[src/rtl/riscv_i32_pkg.sv]
// Shared RISC-V RV32I definitions: CSR addresses, mcause codes and the trap sequencer state type.
package riscv_i32_pkg;

    localparam int unsigned XLEN    = 32;
    localparam int unsigned CSR_AW  = 12;
    localparam int unsigned CAUSE_W = 4;

    localparam logic [CSR_AW-1:0] CSR_MSTATUS = 12'h300;
    localparam logic [CSR_AW-1:0] CSR_MTVEC   = 12'h305;
    localparam logic [CSR_AW-1:0] CSR_MEPC    = 12'h341;
    localparam logic [CSR_AW-1:0] CSR_MCAUSE  = 12'h342;
    localparam logic [CSR_AW-1:0] CSR_MTVAL   = 12'h343;

    localparam int unsigned MSTATUS_MIE_BIT  = 3;
    localparam int unsigned MSTATUS_MPIE_BIT = 7;

    localparam logic [CAUSE_W-1:0] CAUSE_MISALIGNED_PC = 4'd0;
    localparam logic [CAUSE_W-1:0] CAUSE_ILLEGAL       = 4'd2;
    localparam logic [CAUSE_W-1:0] CAUSE_BREAKPOINT    = 4'd3;
    localparam logic [CAUSE_W-1:0] CAUSE_ECALL         = 4'd11;

    typedef enum logic [1:0] {
        ST_IDLE     = 2'd0,
        ST_REDIRECT = 2'd1,
        ST_HALTED   = 2'd2
    } t_trap_seq_state;

endpackage

[src/rtl/riscv_i32_trap_vector.sv]
// Trap target computation: direct base, or base + 4*cause for interrupts in vectored mode.
module riscv_i32_trap_vector
    import riscv_i32_pkg::*;
(
    input  logic [XLEN-1:0]    mtvec,
    input  logic [CAUSE_W-1:0] cause,
    input  logic               interrupt,
    output logic [XLEN-1:0]    vector_c
);

    logic [XLEN-1:0] base;
    logic [XLEN-1:0] offset;

    always_comb begin
        base   = {mtvec[XLEN-1:2], 2'b00};
        offset = XLEN'({cause, 2'b00});
        // Modes 2 and 3 are reserved and fall back to direct.
        if (mtvec[1:0] == 2'b01 && interrupt) begin
            vector_c = base + offset;
        end else begin
            vector_c = base;
        end
    end

endmodule

[src/rtl/riscv_i32_trap_sequencer.sv]
// Machine-mode trap CSRs plus a held fetch-redirect handshake and debug-halt parking.
module riscv_i32_trap_sequencer
    import riscv_i32_pkg::*;
#(
    parameter logic [31:0] RESET_VECTOR = 32'h0,
    parameter logic [31:0] MTVEC_RESET  = 32'h0,
    parameter bit          DEBUG_ENABLE = 1'b1
) (
    input  logic        clk,
    input  logic        reset,
    input  logic        control_flow__trap__valid,
    input  logic        control_flow__trap__ret,
    input  logic [3:0]  control_flow__trap__cause,
    input  logic [31:0] control_flow__trap__pc,
    input  logic [31:0] control_flow__trap__value,
    input  logic        control_flow__trap__ebreak_to_dbg,
    input  logic        control_flow__async_cancel,
    input  logic        csr_write_valid,
    input  logic [11:0] csr_write_address,
    input  logic [31:0] csr_write_data,
    input  logic [11:0] csr_read_address,
    output logic [31:0] csr_read_data,
    output logic        redirect_valid,
    output logic [31:0] redirect_pc,
    input  logic        redirect_ack,
    output logic        trap_ready,
    output logic        interrupt_enable,
    output logic        halted,
    input  logic        debug_resume
);

    localparam logic [XLEN-1:0] PC_ALIGN_MASK = ~XLEN'(1);

    t_trap_seq_state state_q, state_d;
    logic [XLEN-1:0] redirect_pc_q, redirect_pc_d;
    logic [XLEN-1:0] mtvec_q, mtvec_d;
    logic [XLEN-1:0] mepc_q, mepc_d;
    logic [XLEN-1:0] mcause_q, mcause_d;
    logic [XLEN-1:0] mtval_q, mtval_d;
    logic            mie_q, mie_d;
    logic            mpie_q, mpie_d;
    logic [XLEN-1:0] vector;

    riscv_i32_trap_vector u_vector (
        .mtvec     (mtvec_q),
        .cause     (control_flow__trap__cause),
        .interrupt (control_flow__async_cancel),
        .vector_c  (vector)
    );

    always_ff @(posedge clk or posedge reset) begin
        if (reset) begin
            state_q       <= ST_REDIRECT;
            redirect_pc_q <= RESET_VECTOR;
            mtvec_q       <= MTVEC_RESET;
            mepc_q        <= '0;
            mcause_q      <= '0;
            mtval_q       <= '0;
            mie_q         <= 1'b0;
            mpie_q        <= 1'b1;
        end else begin
            state_q       <= state_d;
            redirect_pc_q <= redirect_pc_d;
            mtvec_q       <= mtvec_d;
            mepc_q        <= mepc_d;
            mcause_q      <= mcause_d;
            mtval_q       <= mtval_d;
            mie_q         <= mie_d;
            mpie_q        <= mpie_d;
        end
    end

    always_comb begin
        state_d       = state_q;
        redirect_pc_d = redirect_pc_q;
        mtvec_d       = mtvec_q;
        mepc_d        = mepc_q;
        mcause_d      = mcause_q;
        mtval_d       = mtval_q;
        mie_d         = mie_q;
        mpie_d        = mpie_q;

        // CSR writes go first so a same-cycle trap/ret update overrides them.
        if (csr_write_valid) begin
            case (csr_write_address)
                CSR_MSTATUS: begin
                    mie_d  = csr_write_data[MSTATUS_MIE_BIT];
                    mpie_d = csr_write_data[MSTATUS_MPIE_BIT];
                end
                CSR_MTVEC:  mtvec_d  = csr_write_data;
                CSR_MEPC:   mepc_d   = csr_write_data & PC_ALIGN_MASK;
                CSR_MCAUSE: mcause_d = csr_write_data;
                CSR_MTVAL:  mtval_d  = csr_write_data;
                default: ;
            endcase
        end

        case (state_q)
            ST_IDLE: begin
                if (control_flow__trap__valid) begin
                    mepc_d   = control_flow__trap__pc & PC_ALIGN_MASK;
                    mcause_d = {control_flow__async_cancel, 27'b0, control_flow__trap__cause};
                    mtval_d  = control_flow__trap__value;
                    mpie_d   = mie_q;
                    mie_d    = 1'b0;
                    if (control_flow__trap__ebreak_to_dbg && DEBUG_ENABLE) begin
                        state_d = ST_HALTED;
                    end else begin
                        state_d       = ST_REDIRECT;
                        redirect_pc_d = vector;
                    end
                end else if (control_flow__trap__ret) begin
                    mie_d         = mpie_q;
                    mpie_d        = 1'b1;
                    redirect_pc_d = mepc_q;
                    state_d       = ST_REDIRECT;
                end
            end
            ST_REDIRECT: begin
                if (redirect_ack) state_d = ST_IDLE;
            end
            ST_HALTED: begin
                if (debug_resume) begin
                    redirect_pc_d = mepc_q;
                    state_d       = ST_REDIRECT;
                end
            end
            default: state_d = ST_REDIRECT;
        endcase
    end

    always_comb begin
        csr_read_data = '0;
        case (csr_read_address)
            CSR_MSTATUS: begin
                csr_read_data[MSTATUS_MIE_BIT]  = mie_q;
                csr_read_data[MSTATUS_MPIE_BIT] = mpie_q;
            end
            CSR_MTVEC:  csr_read_data = mtvec_q;
            CSR_MEPC:   csr_read_data = mepc_q;
            CSR_MCAUSE: csr_read_data = mcause_q;
            CSR_MTVAL:  csr_read_data = mtval_q;
            default: ;
        endcase
    end

    assign redirect_valid   = (state_q == ST_REDIRECT);
    assign redirect_pc      = redirect_pc_q;
    assign trap_ready       = (state_q == ST_IDLE);
    assign halted           = (state_q == ST_HALTED);
    assign interrupt_enable = mie_q;

endmodule
[config.mk]
export PLATFORM = asap7
export DESIGN_NAME = riscv_i32_trap_sequencer
export DESIGN_NICKNAME = d
export VERILOG_FILES = /design/src/rtl/riscv_i32_pkg.sv /design/src/rtl/riscv_i32_trap_vector.sv /design/src/rtl/riscv_i32_trap_sequencer.sv
export SDC_FILE = /design/constraint.sdc
export NUM_CORES = 1
export LEC_CHECK = 0
export BUFFER_PORTS_ARGS = -buffer_cell BUFx4_ASAP7_75t_R
export CORE_ASPECT_RATIO = 1.5
export CORE_MARGIN = 2.5
export CORE_UTILIZATION = 58
export CORNER = WC
export DETAILED_ROUTE_END_ITERATION = 7
export PLACE_DENSITY = 0.83
export SLEW_MARGIN = 0
export SYNTH_ARGS = -nofsm -noshare
export SYNTH_HDL_FRONTEND = slang
export SYNTH_SLANG_ARGS = --single-unit
[constraint.sdc]
# times in ps, capacitances in fF
create_clock -name clk -period 1310 [get_ports clk]
set_input_delay 131 -clock clk [delete_from_list [all_inputs] [get_ports clk]]
set_output_delay 131 -clock clk [all_outputs]
set_load 5 [all_outputs]
[asap7_excerpts/config.mk]
# Some lines of asap7/config.mk
# The design's config.mk overrides what is set with ?=.
export DONT_USE_CELLS          = *x1p*_ASAP7* *xp*_ASAP7*
export DONT_USE_CELLS          += SDF* ICG*
export PLACE_DENSITY ?= 0.60
export MIN_ROUTING_LAYER       ?= M2
export MIN_CLK_ROUTING_LAYER   ?= M4
export MAX_ROUTING_LAYER       ?= M7
[asap7_excerpts/tech.lef]
# Some lines of asap7/lef/asap7_tech_1x_201209.lef
LAYER M1
  TYPE ROUTING ;
  DIRECTION VERTICAL ;
  PITCH 0.036 ;
  WIDTH 0.018 ;
END M1
LAYER M2
  TYPE ROUTING ;
  DIRECTION HORIZONTAL ;
  WIDTH 0.018 ;
  PITCH 0.045 0.036 ;
END M2
LAYER M3
  TYPE ROUTING ;
  DIRECTION VERTICAL ;
  PITCH 0.036 ;
  WIDTH 0.018 ;
END M3
LAYER M4
  TYPE ROUTING ;
  DIRECTION HORIZONTAL ;
  PITCH 0.048 ;
  WIDTH 0.024 ;
END M4
LAYER M5
  TYPE ROUTING ;
  DIRECTION VERTICAL ;
  PITCH 0.048 ;
  WIDTH 0.024 ;
END M5
LAYER M6
  TYPE ROUTING ;
  DIRECTION HORIZONTAL ;
  PITCH 0.064 ;
  WIDTH 0.032 ;
END M6
LAYER M7
  TYPE ROUTING ;
  DIRECTION VERTICAL ;
  PITCH 0.064 ;
  WIDTH 0.032 ;
  TYPE ROUTING ;
  DIRECTION VERTICAL ;
END M7
# Some lines of asap7/lef/asap7sc7p5t_28_R_1x_220121a.lef
SITE asap7sc7p5t
  CLASS CORE ;
  SIZE 0.054 BY 0.270 ;
END asap7sc7p5t
[asap7_excerpts/setRC.tcl]
# Some lines of asap7/setRC.tcl
# Resistance in kohm and capacitance in fF, per um of wire. Final timing uses extracted values instead.
set_layer_rc -layer M2 -resistance 4.62311E-02 -capacitance 1.84542E-01
set_layer_rc -layer M3 -resistance 3.63251E-02 -capacitance 1.53955E-01
set_layer_rc -layer M4 -resistance 2.03083E-02 -capacitance 1.89434E-01
set_layer_rc -layer M5 -resistance 1.93005E-02 -capacitance 1.71593E-01
set_layer_rc -layer M6 -resistance 1.18619E-02 -capacitance 1.76146E-01
set_layer_rc -layer M7 -resistance 1.25311E-02 -capacitance 1.47030E-01
set_wire_rc -signal -resistance 3.23151E-02 -capacitance 1.73323E-01
set_wire_rc -clock -resistance 5.13971E-02 -capacitance 1.44549E-01
[asap7_excerpts/cells.lib]
/* Parts of the Liberty data used for synthesis and timing (excerpt, values as in the source). It
   holds, for a selection of cell families, the type with the most total area after synthesis of run
   1. It also covers part of the worst setup path after synthesis of run 1. Some of that path's arcs
   have their delay table, in full. Further tables are examples, with their first few index points
   only. All files have the units and conditions of the first. Other cells, attributes and tables
   are omitted. */
/* asap7/lib/NLDM/asap7sc7p5t_INVBUF_RVT_SS_nldm_220122.lib.gz */
library (asap7sc7p5t_INVBUF_RVT_SS_nldm_211120) {
  delay_model : table_lookup;
  capacitive_load_unit (1,ff);
  leakage_power_unit : "1pW";
  time_unit : "1ps";
  voltage_unit : "1V";
  nom_temperature : 100;
  nom_voltage : 0.63;
  operating_conditions (PVT_0P63V_100C) {
    process : 1;
    temperature : 100;
    voltage : 0.63;
  }
  lu_table_template (delay_template_7x7_x1) {
    variable_1 : input_net_transition;
    variable_2 : total_output_net_capacitance;
  }
  cell (BUFx2_ASAP7_75t_R) {
    area : 0.0729;
    leakage_power () {
      value : 1885.9;
    }
    pin (Y) {
      direction : output;
      function : "A";
      timing () {
        related_pin : "A";
        timing_sense : positive_unate;
        timing_type : combinational;
        cell_fall (delay_template_7x7_x1) {
          index_1 ("5, 10, 20, 40, 80, 160, 320");
          index_2 ("1.44, 2.88, 5.76, 11.52, 23.04, 46.08, 92.16");
          values ( \
            "27.6902, 32.3373, 40.2369, 54.6986, 82.7959, 138.678, 250.223", \
            "29.3422, 33.9744, 41.8852, 56.3616, 84.4575, 140.361, 251.908", \
            "32.9584, 37.607, 45.5072, 60.0092, 88.1342, 144.035, 255.588", \
            "39.9892, 44.6455, 52.5143, 66.8659, 94.9252, 150.788, 262.339", \
            "51.0861, 56.051, 64.2226, 78.8034, 106.827, 162.144, 273.686", \
            "65.5947, 71.0918, 79.6918, 94.6481, 122.853, 178.479, 288.892", \
            "84.2326, 90.3932, 99.7744, 115.247, 143.56, 199.475, 310.949" \
          );
        }
      }
    }
    pin (A) {
      direction : input;
      capacitance : 0.5065;
    }
  }
  cell (INVx1_ASAP7_75t_R) {
    area : 0.04374;
    pin (Y) {
      direction : output;
      function : "!A";
      timing () {
        related_pin : "A";
        timing_sense : negative_unate;
        timing_type : combinational;
        cell_fall (delay_template_7x7_x1) {
          index_1 ("5, 10, 20, 40, 80, 160, 320");
          index_2 ("0.72, 1.44, 2.88, 5.76, 11.52, 23.04, 46.08");
          values ( \
            "8.10077, 11.6397, 18.61, 32.5206, 60.4052, 116.053, 227.272", \
            "10.0385, 13.475, 20.5114, 34.4091, 62.2385, 117.783, 229.035", \
            "13.3213, 17.2632, 24.2587, 38.2193, 66.037, 121.527, 232.688", \
            "17.9629, 23.5335, 31.9242, 45.8725, 73.6283, 129.002, 240.03", \
            "24.2246, 32.2549, 44.0278, 61.344, 89.3587, 144.255, 254.776", \
            "32.7812, 43.8698, 60.0924, 84.6722, 119.795, 176.055, 286.655", \
            "43.8774, 59.4999, 82.2933, 116.631, 166.354, 236.966, 349.355" \
          );
        }
      }
    }
    pin (A) {
      direction : input;
      capacitance : 0.578766;
    }
  }
}
/* asap7/lib/NLDM/asap7sc7p5t_OA_RVT_SS_nldm_211120.lib.gz */
library (asap7sc7p5t_OA_RVT_SS_nldm_211120) {
  cell (OA211x2_ASAP7_75t_R) {
    area : 0.11664;
    leakage_power () {
      value : 2244.72;
    }
    pin (Y) {
      direction : output;
      function : "(A1 * B * C) + (A2 * B * C)";
    }
    pin (A1) {
      direction : input;
      capacitance : 0.452518;
    }
    pin (A2) {
      direction : input;
      capacitance : 0.481403;
    }
    pin (B) {
      direction : input;
      capacitance : 0.364942;
    }
    pin (C) {
      direction : input;
      capacitance : 0.375156;
    }
  }
}
/* asap7/lib/NLDM/asap7sc7p5t_SEQ_RVT_SS_nldm_220123.lib */
library (asap7sc7p5t_SEQ_RVT_SS_nldm_220123) {
  power_lut_template (passive_power_template_7x1) {
    variable_1 : input_transition_time;
  }
  cell (DFFASRHQNx1_ASAP7_75t_R) {
    area : 0.37908;
    leakage_power () {
      value : 4004.39;
    }
    pin (QN) {
      direction : output;
      function : "IQN";
    }
    pin (CLK) {
      direction : input;
      capacitance : 0.433982;
      internal_power () {
        when : "(!D * !RESETN * !SETN * !QN)";
        rise_power (passive_power_template_7x1) {
          index_1 ("5, 10");
          values ( \
            "0.212268, 0.210696" \
          );
        }
      }
    }
    pin (D) {
      direction : input;
      capacitance : 0.527811;
    }
    pin (RESETN) {
      direction : input;
      capacitance : 0.704025;
    }
    pin (SETN) {
      direction : input;
      capacitance : 1.02641;
    }
    ff (IQN,IQNN) {
      clear : "!SETN";
      clocked_on : "CLK";
      next_state : "!D";
      preset : "!RESETN";
    }
  }
}
/* asap7/lib/NLDM/asap7sc7p5t_SIMPLE_RVT_SS_nldm_211120.lib.gz */
library (asap7sc7p5t_SIMPLE_RVT_SS_nldm_211120) {
  lu_table_template (delay_template_7x7_x1) {
    variable_1 : input_net_transition;
    variable_2 : total_output_net_capacitance;
  }
  cell (NAND2x1_ASAP7_75t_R) {
    area : 0.08748;
    leakage_power () {
      value : 1019.9;
    }
    pin (Y) {
      direction : output;
      function : "(!A) + (!B)";
    }
    pin (A) {
      direction : input;
      capacitance : 0.924899;
    }
    pin (B) {
      direction : input;
      capacitance : 0.924444;
    }
  }
  cell (OR4x1_ASAP7_75t_R) {
    area : 0.10206;
    pin (Y) {
      direction : output;
      function : "(A) + (B) + (C) + (D)";
      timing () {
        related_pin : "C";
        timing_sense : positive_unate;
        timing_type : combinational;
        cell_fall (delay_template_7x7_x1) {
          index_1 ("5, 10, 20, 40, 80, 160, 320");
          index_2 ("0.72, 1.44, 2.88, 5.76, 11.52, 23.04, 46.08");
          values ( \
            "55.8305, 62.1563, 72.2673, 88.9718, 118.536, 174.891, 286.385", \
            "56.8317, 63.1459, 73.2411, 89.9646, 119.531, 175.885, 287.384", \
            "58.7006, 65.0076, 75.1061, 91.827, 121.428, 177.756, 289.253", \
            "62.1578, 68.4598, 78.5703, 95.2756, 124.853, 181.19, 292.716", \
            "68.5641, 74.97, 85.1382, 101.969, 131.607, 187.915, 299.43", \
            "77.4539, 84.1589, 94.863, 112.248, 142.525, 199.155, 310.546", \
            "92.0786, 99.2649, 110.555, 128.498, 159.276, 216.44, 328.729" \
          );
        }
      }
    }
    pin (A) {
      direction : input;
      capacitance : 0.553988;
    }
    pin (B) {
      direction : input;
      capacitance : 0.50988;
    }
    pin (C) {
      direction : input;
      capacitance : 0.505853;
    }
    pin (D) {
      direction : input;
      capacitance : 0.524946;
    }
  }
}
### After elaboration in Yosys (flattened, before gate mapping)

Cells that the tools add are included.

* bits in registers: 164
* input port bits: 133
* output and inout port bits: 68
* logic and storage cells: 71

* $add $sub $neg: 1
* equal/unequal tests: 17
* mux-type cells: 39
* reductions and logical operators: 6

Operators with widths (number)
* $mux W32: 17
* $eq A12 B10 Y1 const B: 10
* $pmux W24 S4: 1
* $pmux W32 S2: 1
* $add A32 B6 Y32: 1
* $pmux W3 S4: 2
* $mux W1: 10
* $mux W2: 5
* $pmux W1 S5: 2
* $ne A3 B3 Y1 const B: 2
* $pmux W2 S3: 1
* $eq A2 B1 Y1 const B: 2
* $ne A2 B1 Y1 const B: 2
* $reduce_and A4 Y1: 1
* $reduce_and A3 Y1: 1
* $eq A2 B2 Y1 const B: 1
* $logic_not A2 Y1: 1
* $reduce_and A2 Y1: 1
* $reduce_bool A2 Y1: 1
* $logic_and A1 B1 Y1: 1

### Longest topological paths before layout

Gate-level depths: netlist of run 1.

* depth in word-level cells: 6
* depth in mapped cells: 9
* depth with buffers taken out: 8

### By module

From an unflattened synthesis of run 1, not the netlist that was laid out.

* cells, all modules: 1153
* area total of the unflattened synthesis: 152.973 µm²

Modules (own cells, without submodules)
* riscv_i32_trap_sequencer: times used 1, cells an instance 1048, area each 140.624 µm², seq. area each 62.169 µm²
* riscv_i32_trap_vector: times used 1, cells an instance 105, area each 12.349 µm², seq. area each 0.000 µm²

### Worst setup path before layout of run 1

No wires, ideal clock.

* path kind: input-to-output
* from: in csr_read_address[9]
* to: out csr_read_data[3]
* arrival: 461.1 ps
* setup slack: 717.9 ps
* stages: 7
* path buffers: 1
* cell sequence: INVx1 -> OR4x1 -> OR4x1 -> OR3x1 -> BUFx2 -> OA22x2 -> NAND2x1

* cells in the longest elaborated chain, start to end: 2

RTL lines
* from (decl): RTL line riscv_i32_trap_sequencer.sv:21 `input logic [11:0] csr_read_address,`
* $eq A12 B10 Y1: RTL line riscv_i32_trap_sequencer.sv:134 `case (csr_read_address)`
* $pmux W1 S5 (*): RTL line riscv_i32_trap_sequencer.sv:134
* to (decl): RTL line riscv_i32_trap_sequencer.sv:22 `output logic [31:0] csr_read_data,`

Mark *: on every way between the ends. The rest lies on a longest branch, timed or not.

### Worst setup path in the final report of run 1

* from: in csr_read_address[5]
* to: out csr_read_data[28]

* cells in the longest elaborated chain, start to end: 2

RTL lines (RTL line)
* $eq A12 B10 Y1: riscv_i32_trap_sequencer.sv:134
* $pmux W24 S4 (*): riscv_i32_trap_sequencer.sv:134

Marks and branches as above.

### The excerpt's cells in the synthesized netlist of run 1

Instances and area
* DFFASRHQNx1: number 164, total area 62.169 µm²
* OA211x2: number 83, total area 9.681 µm²
* NAND2x1: number 104, total area 9.098 µm²
* BUFx2: number 113, total area 8.238 µm²
* INVx1: number 83, total area 3.630 µm²
* OR4x1: number 28, total area 2.858 µm²
* types not in the excerpt (34): number 488, total area 53.990 µm²
* all cells: number 1063, total area 149.664 µm²

### Worst setup path after synthesis of run 1, arc by arc

No wires, ideal clock.

* path kind: input-to-output
* arrival at the input port: 131.0 ps

Arcs
* INVx1: arc A->Y, transitions rise->fall, slew at the input 0.0 ps, load capacitance 0.51 fF, arc delay 5.1 ps
* OR4x1: arc C->Y, transitions fall->fall, slew at the input 6.9 ps, load capacitance 2.03 fF, arc delay 66.7 ps
* OR4x1: arc C->Y, transitions fall->fall, slew at the input 36.0 ps, load capacitance 0.51 fF, arc delay 59.6 ps
* OR3x1: arc C->Y, transitions fall->fall, slew at the input 20.2 ps, load capacitance 2.53 fF, arc delay 58.7 ps
* BUFx2: arc A->Y, transitions fall->fall, slew at the input 36.5 ps, load capacitance 5.12 fF, arc delay 49.5 ps
* OA22x2: arc A2->Y, transitions fall->fall, slew at the input 32.7 ps, load capacitance 0.89 fF, arc delay 43.6 ps
* NAND2x1: arc A->Y, transitions fall->rise, slew at the input 16.4 ps, load capacitance 5.00 fF, arc delay 46.9 ps

* arrival: 461.1 ps
* data required time: 1179.0 ps
* setup slack: 717.9 ps

==> results of run 1 <==
==> cell type report <==
class | instances | area [um2]
Sequential cell | 164 | 62.17
Timing Repair Buffer | 217 | 21.83
Clock buffer | 17 | 3.368
Fill cell | 1336 | 77.03
Clock inverter | 15 | 1.954
Inverter | 83 | 3.674
Tie cell | 164 | 7.173
Tap cell | 144 | 4.199
Multi-Input combinational cell | 673 | 72.65
==> registers in the layout, indices dropped and copies added (netlist names) <==
| name | count |
|---|---|
| redirect_pc | 32 |
| mtvec_q | 32 |
| interrupt_enable | 1 |
| mpie_q | 1 |
| mcause_q | 32 |
| mtval_q | 32 |
| mepc_q | 32 |
| state_q | 2 |
==> routing by layer <==
layer,vias to the layer above,GRT usage [%]
M4,113,4.515
M6,0,0
M3,1017,23.52
M5,0,4.095
M1,4144,-
M2,6526,22.04
M7,-,0
==> worst max path at each step <==
stage	start	endpoint	slack (ps)	cells after the start
after floorplan	reset	mpie_q	180	1
after global placement	csr_read_address[9]	csr_read_data[31]	579	8
after detailed placement	csr_read_address[5]	csr_read_data[31]	578	8
after CTS	csr_read_address[5]	csr_read_data[31]	577	8
after global routing	csr_read_address[5]	csr_read_data[23]	561	8
final	csr_read_address[5]	csr_read_data[28]	569	8
==> cell usage after synthesis, drive strengths merged, types with 6 or more instances <==
master / count / area [um2]
XOR2: 6 / 0.9914
AOI211: 8 / 1.400
DFFASRHQN: 164 / 62.17
OA211: 83 / 9.681
OR2: 9 / 0.7873
OAI21: 47 / 5.482
OA22: 7 / 1.021
INV: 83 / 3.630
AOI21: 14 / 1.633
AND3: 66 / 5.788
OA21: 59 / 6.022
OR4: 28 / 2.858
OR3: 49 / 4.287
OA222: 30 / 5.249
BUF: 142 / 11.18
OR5: 17 / 1.983
AO221: 19 / 2.770
NAND2: 104 / 9.098
AO21: 58 / 5.074
NOR2: 31 / 2.712
AND2: 8 / 0.6998
==> logic make-up after synthesis <==
kind of cell    Yosys count  synth area share, %
simple gates            318                19.36
xor+xnor                 11                1.208
buf+inv                 225                9.898
compound gates          342                27.74
flops                   164                41.54
other cells               1              0.02923
fa+ha+maj                 2               0.2241
==> worst register-to-register path, stage by stage (launching register included) <==
cell and delay (ps):
DFFASRHQNx1 152, AND2x2 98, NAND2x1 127, BUFx3 132, AND3x1 98, INVx1 14
OA211x2 52
==> where the power goes <==
| part | switching (mW) | internal [mW] |
|---|---|---|
| Sequential | 0.0316 | 0.158 |
| Clock | 0.0503 | 0.0479 |
| Combinational | 0.0869 | 0.0940 |
==> metrics by stage <==
| step | hold WS [ps] | worst slack [ps] | utilization (%) | instances | power, mW |
|---|---|---|---|---|---|
| 3_3_place_gp | 82.97 | 579.2 | 67.58 | 1445 | 0.3714 |
| 6_report | 41.45 | 568.6 | 69.68 | 1477 | 0.4706 |
| 3_5_place_dp | 82.98 | 578.1 | 67.58 | 1445 | 0.3732 |
| 4_1_cts | 37.91 | 577.3 | 69.68 | 1477 | 0.4701 |
| 2_1_floorplan | 79.08 | 180.4 | - | 1226 | 0.3342 |
| 5_1_grt | 31.62 | 560.8 | 69.68 | 1477 | 0.4841 |
==> run metrics, run 1 <==
Final setup viols 0; reg2reg end mtval_q[12]; commonest non-fill, non-tap cells in the layout 200 x BUFx4, 164 x DFFASRHQNx1, 164 x TIEHIx1; PortBufs 199; r2r setup slk around 630 ps; wl on M2 around 1.2 mm; routed wl M3 2.170 mm; Num CTS Buffers 17; Core Rows just over 70; area of the mapped netlist ~150 um2; dpl hpwl ~3 mm; CTS sink count between 150 and 200; syn_area_per_cell roughly 0.14 um2; commonest non-fill, non-tap cell in the layout BUFx4; Peak VDD IR around 1.0 mV; CP Cell Sequence BUFx4 -> OR4x1 -> OR4x1 -> OR3x1 -> BUFx2 -> OA222x2 -> OAI21x1 -> BUFx4; WHS Path Cells 2; share of cells above drive strength 1 34.73%; family with the most delay on the worst path simple AND/OR/NAND/NOR gates; Critical Path Slowest Stage Cell BUFx2; Iteration-0 DRC Markers between 300 and 400; unrepaired setup endpoints after global routing false; DRC 0; Highest Signal Layer M5; Worst Hold Class in2reg; Max-Cap Viols 0; clk slew on worst S/H paths between 20 and 30 ps; Die Wd around 18 um; vias in the first global route ~10000; Worst-Margin Slew about 270 ps; post-route ant nets 0; post-synthesis instance total ~1100; Lkg Pwr a little over 2000 nW; Die Ht roughly 25 um; sequential area share after synthesis just over 40%; post-layout min period 741.4 ps; YS warnings 1; hold path start control_flow__trap__pc[11]; fmax around 1300 MHz; synth unique cells 40; Synth Register Bits between 150 and 200; worst skew pair latency 130 ps; crit share post-route between 50% and 60%; # resized after CTS 0; Worst Hold Endpoint mepc_q[11]; Final Slew Violations 0; WP data required between 1000 and 1500 ps; clock skew approximately 9 ps; H-Tree Depth 4; maximum fanout along the worst path 32; Synth Flop Type DFFASRHQNx1; Initial DRT Pass Iterations 4; TNS Setup 0 ps; Initial Utilization just under 60%; n_diodes 0; area grow syn2layout 18.28%; post-place instance area between 150 and 200 um2; postcts setup bufs 0; final hold vios 0; Slew HR 15.15%; status completed; top-level I/O count between 200 and 250; PwrDens between 2000 and 3000 nW/um2; design area about 180 um2; CP Launch Type input pin; largest net degree at the start of global routing approximately 70; M4 wire length around 600 um; Post-CTS Hold Fix Bufs 0; clk buf depth 2; RR Startpoint state_q[1]; Placer Congestion around 0.58; via count 11800; Crit Path Category in2out; critical path arrival around 610 ps; vias per cell 7.989; WP buf/inv 3; global-route wire length before repair between 6 and 7 mm; TritonCTS clock tree built; Setup crit end kind primary output; Congestion Overflow GR 0; r2r worst-path depth 6; post-DR wirelength/cell 2.841 um; DRT Wirelength between 4 and 5 mm; Final Net Count 1454; CTS root buffer BUFx4; GRT Util Overall 11.12%; Core Region roughly 250 um2; die area ~450 um2; Async S/R FF share, synth between 90% and 100%; max incr delay on CP between 80 and 90 ps
Note: power is estimated with default switching activity, not from simulation.
==> inputs of run 2 (changes only) <==
--- a/config.mk
+++ b/config.mk
@@ -5,13 +5,14 @@
 export SDC_FILE = /design/constraint.sdc
 export NUM_CORES = 1
 export LEC_CHECK = 0
+export ABC_AREA = 1
 export BUFFER_PORTS_ARGS = -buffer_cell BUFx4_ASAP7_75t_R
 export CORE_ASPECT_RATIO = 1.5
 export CORE_MARGIN = 2.5
-export CORE_UTILIZATION = 58
+export CORE_UTILIZATION = 52
 export CORNER = WC
 export DETAILED_ROUTE_END_ITERATION = 7
-export PLACE_DENSITY = 0.83
+export PLACE_DENSITY = 0.79
 export SLEW_MARGIN = 0
 export SYNTH_ARGS = -nofsm -noshare
 export SYNTH_HDL_FRONTEND = slang
==> constraint.sdc (replaced) <==
# times in ps, capacitances in fF
create_clock -name clk -period 620 [get_ports clk]
set_input_delay 62 -clock clk [delete_from_list [all_inputs] [get_ports clk]]
set_output_delay 62 -clock clk [all_outputs]
set_load 5 [all_outputs]
==> run metrics, run 2 <==
CP Cell Sequence BUFx4 -> INVx1 -> AND5x1 -> NAND2x1 -> NOR2x1 -> BUFx2 -> AOI22x1 -> NAND3x1 -> BUFx4; Post-CTS Hold Fix Bufs around 80; WP data required approximately 560 ps; clock skew 9.112 ps; GRT Util Overall between 10% and 20%; # resized after CTS 0; Worst Hold Endpoint mtvec_q[2]; most used cell, CP BUFx4; largest net degree at the start of global routing roughly 80; WP buf/inv 4; Congestion Overflow GR 0; # fillers ~1500; post-DR wirelength/cell 2.364 um; Critical Path Slowest Stage Cell BUFx2; post-synthesis instance total around 1200; Core Region a little under 300 um2; vias in the first global route 11360; post-route ant nets 0; most common cell in the netlist INVx1; Peak VDD IR 1.979 mV; TNS Setup 0 ps; area grow syn2layout 26.09%; wl on M2 ~1.3 mm; Core Rows between 70 and 80; CTS root buffer BUFx4; YS warnings 1; r2r worst-path depth 6; Num CTS Buffers 17; CP Launch Type input pin; hold path start csr_write_data[2]; PortBufs ~200; Final Net Count ~1800; Lkg Pwr 2105 nW; TritonCTS clock tree built; Synth Flop Type DFFASRHQNx1; Die Wd around 19 um; Iteration-0 DRC Markers roughly 370; RR Startpoint state_q[0]; WHS Path Cells 4; clk buf depth 2; family with the most delay on the worst path simple AND/OR/NAND/NOR gates; Synth Register Bits between 150 and 200; postcts setup bufs 0; PwrDens slightly below 5000 nW/um2; Power Total 0.9588 mW; clk slew on worst S/H paths 24 ps; Synth area leader DFFASRHQNx1; commonest non-fill, non-tap cells in the layout 221 x INVx1, 200 x BUFx4, 164 x DFFASRHQNx1, 164 x TIEHIx1, 137 x NAND2x1; critical path arrival between 400 and 500 ps; area of the mapped netlist around 160 um2; Async S/R FF share, synth 100.0%; n_diodes 0; Placer Congestion 0.5928; vias per cell roughly 7; Worst-Margin Slew 308.5 ps; Die Ht approximately 26 um; reg2reg end redirect_pc[12]; status completed; Slew HR under 10%; worst skew pair latency 129 ps; share of cells above drive strength 1 27.53%; Setup crit end kind primary output; Yosys top cell area share approximately two fifths; crit share post-route 87.52%; DRC 0; post-layout min period roughly 540 ps; Synth top cells by count 223 x INVx1, 164 x DFFASRHQNx1, 137 x NAND2x1; final hold vios 0; Initial DRT Pass Iterations 6; routed wl M3 1.960 mm; sequential area share after synthesis 39.73%; synth unique cells 42; syn_area_per_cell approximately 0.13 um2; dpl hpwl between 3 and 4 mm; Crit Path Category in2out; synth top area cells DFFASRHQNx1 40%, NAND2x1 7.7%, INVx1 6.2%; DRT Wirelength approximately 4.2 mm; via count roughly 13000; max incr delay on CP ~84 ps; top-level I/O count roughly 200; Final setup viols 0; Max-Cap Viols 0; global-route wire length before repair between 6 and 7 mm; fmax roughly 1800 MHz; Worst Hold Class in2reg; r2r setup slk between 80 and 90 ps; unrepaired setup endpoints after global routing false; H-Tree Depth 4; die area 503.0 um2; CTS sink count 164; commonest non-fill, non-tap cell in the layout INVx1; M4 wire length around 700 um; Initial Utilization between 50% and 60%; Final Slew Violations 0; maximum fanout along the worst path 7
## run 2: report_power, final
part	switching [mW]	leakage, nW	internal (mW)	total (mW)
logic	0.236	1660	0.167	0.405
registers	0.0357	346	0.308	0.344
clock network	0.0946	99.7	0.116	0.210
## run 2: worst min-delay path, delay by kind of cell
kind	cells	cell delay [ps]
compound gates	1	28
buf+inv	2	52
simple gates	1	18
## run 2: logic make-up after synthesis
kind of cell | share of synthesized area (%)
adders and majority gates | 0.1304
buffers and inverters | 9.820
and+or+nand+nor | 27.98
AOI/OAI and AO/OA | 20.87
DFF | 39.73
other | 0.02795
xor gates and xnor gates | 1.444
## run 2: final cells by class
| type | count | area (um2) | share of cell area [%] |
|---|---|---|---|
| Timing Repair Buffer | 312 | 29.12 | 14.76 |
| Clock buffer | 23 | 4.243 | 2.150 |
| Tie cell | 164 | 7.173 | 3.636 |
| Tap cell | 154 | 4.491 | 2.276 |
| Sequential cell | 164 | 62.17 | 31.51 |
| Clock inverter | 9 | 0.8456 | 0.4286 |
| Inverter | 231 | 10.37 | 5.254 |
| Multi-Input combinational cell | 735 | 78.91 | 39.99 |
## run 2: metal layers
layer	vias to the layer above	part of all wire (%)	GRT usage [%]
M1	4630	-	-
M2	6706	31	21.76
M3	1055	46	18.93
M4	164	16	4.297
M5	2	6.0	4.373
M6	0	0.094	0
M7	-	0	0
## run 2: how the worst max path moves through the flow
stage	start	endpoint	slack, ps	depth (start not counted)
after floorplan	reset	mpie_q	57	1
after detailed placement	csr_read_address[7]	csr_read_data[11]	85	9
final	csr_read_address[7]	csr_read_data[14]	77	9
after global routing	csr_read_address[7]	csr_read_data[11]	65	9
after CTS	csr_read_address[7]	csr_read_data[11]	83	9
after global placement	csr_read_address[7]	csr_read_data[11]	89	9
## run 2: per-stage QoR
step | hold WS (ps) | setup slack (ps) | util (%) | instances | instance area, um2
finish | 8.332 | 77.38 | 67.34 | 1792 | 197.3
global route | 0.1636 | 65.44 | 67.34 | 1792 | 197.3
CTS | 3.671 | 83.20 | 67.19 | 1786 | 196.9
detailed placement | 82.64 | 84.61 | 63.49 | 1675 | 186.0
global placement | 82.09 | 88.94 | 63.49 | 1675 | 186.0
floorplan | 71.35 | 57.24 | - | 1359 | 163.6
==> inputs of run 3 (changes only) <==
--- a/config.mk
+++ b/config.mk
@@ -13,6 +13,7 @@
 export CORNER = WC
 export DETAILED_ROUTE_END_ITERATION = 7
 export PLACE_DENSITY = 0.79
+export RECOVER_POWER = 50
 export SLEW_MARGIN = 0
 export SYNTH_ARGS = -nofsm -noshare
 export SYNTH_HDL_FRONTEND = slang
==> run metrics, run 3 (synthesis results as in run 2) <==
status finished, violations left; violated checks max-slew violations; WP data required between 500 and 600 ps; clk buf depth 2; Slew HR -96.18%; Worst Hold Class in2reg; final hold vios 0; Max-Cap Viols 0; top-level I/O count 201; Peak VDD IR 1.980 mV; Seq pwr share between 30% and 40%; critical path arrival just under 500 ps; largest net degree at the start of global routing around 80; TNS Setup 0 ps; Setup crit end kind primary output; Lkg Pwr about 2100 nW; DP Worst Slack ~85 ps; P_sw roughly 0.37 mW; Power Internal roughly 0.6 mW; Sw Share 38.17%; crit share post-route between 80 and 90%; n_diodes 0; # resized after CTS 0; die area ~500 um2; commonest non-fill, non-tap cell in the layout INVx1; via count about 13000; clock share of power 22.0%; Die Ht 26.25 um; Core Rows 77; post-place instance area approximately 190 um2; combinational power share between 40% and 50%; CTS sink count between 150 and 200; Placer Congestion 0.5928; TritonCTS clock tree built; Congestion Overflow GR 0; Worst-Margin Slew about 630 ps; area grow syn2layout 25.92%; design area 197.0 um2; post-DR wirelength/cell approximately 2.4 um; commonest non-fill, non-tap cells in the layout 222 x INVx1, 200 x BUFx4, 164 x DFFASRHQNx1, 164 x TIEHIx1, 137 x NAND2x1; Final setup viols 0; Final Net Count 1759; post-layout min period 542.3 ps; CTS root buffer BUFx4; clock skew between 9 and 10 ps; fmax 1844 MHz; vias per cell 6.981; CP Launch Type input pin; PortBufs between 150 and 200; Core Region approximately 300 um2; Iteration-0 DRC Markers slightly below 400; Initial Utilization around 53%; unrepaired setup endpoints after global routing false; Num CTS Buffers 17; worst skew pair latency ~130 ps; Final Slew Violations around 150; Initial DRT Pass Iterations 4; clk slew on worst S/H paths 24 ps; share of cells above drive strength 1 between 20% and 30%; Final Worst Setup Slack ~78 ps; Crit Path Category in2out; maximum fanout along the worst path 7; PwrDens 4862 nW/um2; Die Wd approximately 19 um; DRT Wirelength 4.227 mm; DRC 0; vias in the first global route roughly 11000; dpl hpwl 3.290 mm; GRT Util Overall between 10% and 20%; post-route ant nets 0; global-route wire length before repair between 6 and 7 mm; H-Tree Depth 4
## run 3: final timing paths
| kind | start | end | slack [ps] | cells after the start |
|---|---|---|---|---|
| max | csr_read_address[7] | csr_read_data[11] | 78 | 9 |
| min | csr_write_data[2] | mtvec_q[2] | 8 | 4 |
| max reg2reg | state_q[0] | redirect_pc[12] | 83 | 6 |
| min reg2reg | redirect_pc[24] | redirect_pc[24] | 81 | 1 |
| max in group asynchronous | reset | mcause_q[2] | 100 | 5 |
| min in group asynchronous | reset | redirect_pc[23] | 117 | 4 |
## run 3: what timing repair did
item / in CTS / in global routing
endpoints found under the hold margin: 118 / 12
setup buffers: 0 / 0
hold buffers: 79 / 6
## run 3: layout make-up
type | count | area (um2)
Clock buffer | 23 | 4.243
Clock inverter | 9 | 0.8456
Fill cell | 1532 | 95.97
Inverter | 231 | 10.29
Multi-Input combinational cell | 735 | 78.85
Sequential cell | 164 | 62.17
Tap cell | 154 | 4.491
Tie cell | 164 | 7.173
Timing Repair Buffer | 312 | 28.99
## run 3: metal layers
layer | wire length (um) | vias up | GRT usage [%]
M1 | - | 4630 | -
M2 | 1321 | 6645 | 21.76
M3 | 1953 | 1081 | 18.93
M4 | 697 | 154 | 4.297
M5 | 254 | 0 | 4.373
M6 | 0 | 0 | 0
M7 | 0 | - | 0
## run 3: critical path, cell delays in order
cell     delay, ps
BUFx4           34
INVx1           12
AND5x1          69
NAND2x1         27
NOR2x1          69
BUFx2           84
AOI22x1         33
NAND3x1         34
BUFx4           52
## run 3: power by group through the flow
stage	clock network (mW)	logic (mW)	registers, mW
3_5_place_dp	0	0.393	0.348
5_1_grt	0.220	0.424	0.347
4_1_cts	0.212	0.404	0.344
2_1_floorplan	0	0.307	0.340
3_3_place_gp	0	0.389	0.347
6_report	0.211	0.403	0.344
## run 3: through the flow
| step | util (%) | std cells | power, mW | hold slack, ps |
|---|---|---|---|---|
| 4_1_cts | 67.19 | 1786 | 0.9591 | 3.671 |
| 3_3_place_gp | 63.49 | 1675 | 0.7361 | 82.09 |
| 2_1_floorplan | - | 1359 | 0.6473 | 71.35 |
| 5_1_grt | 67.25 | 1792 | 0.9909 | 0.1636 |
| 6_report | 67.25 | 1792 | 0.9580 | 8.056 |
| 3_5_place_dp | 63.49 | 1675 | 0.7411 | 82.64 |
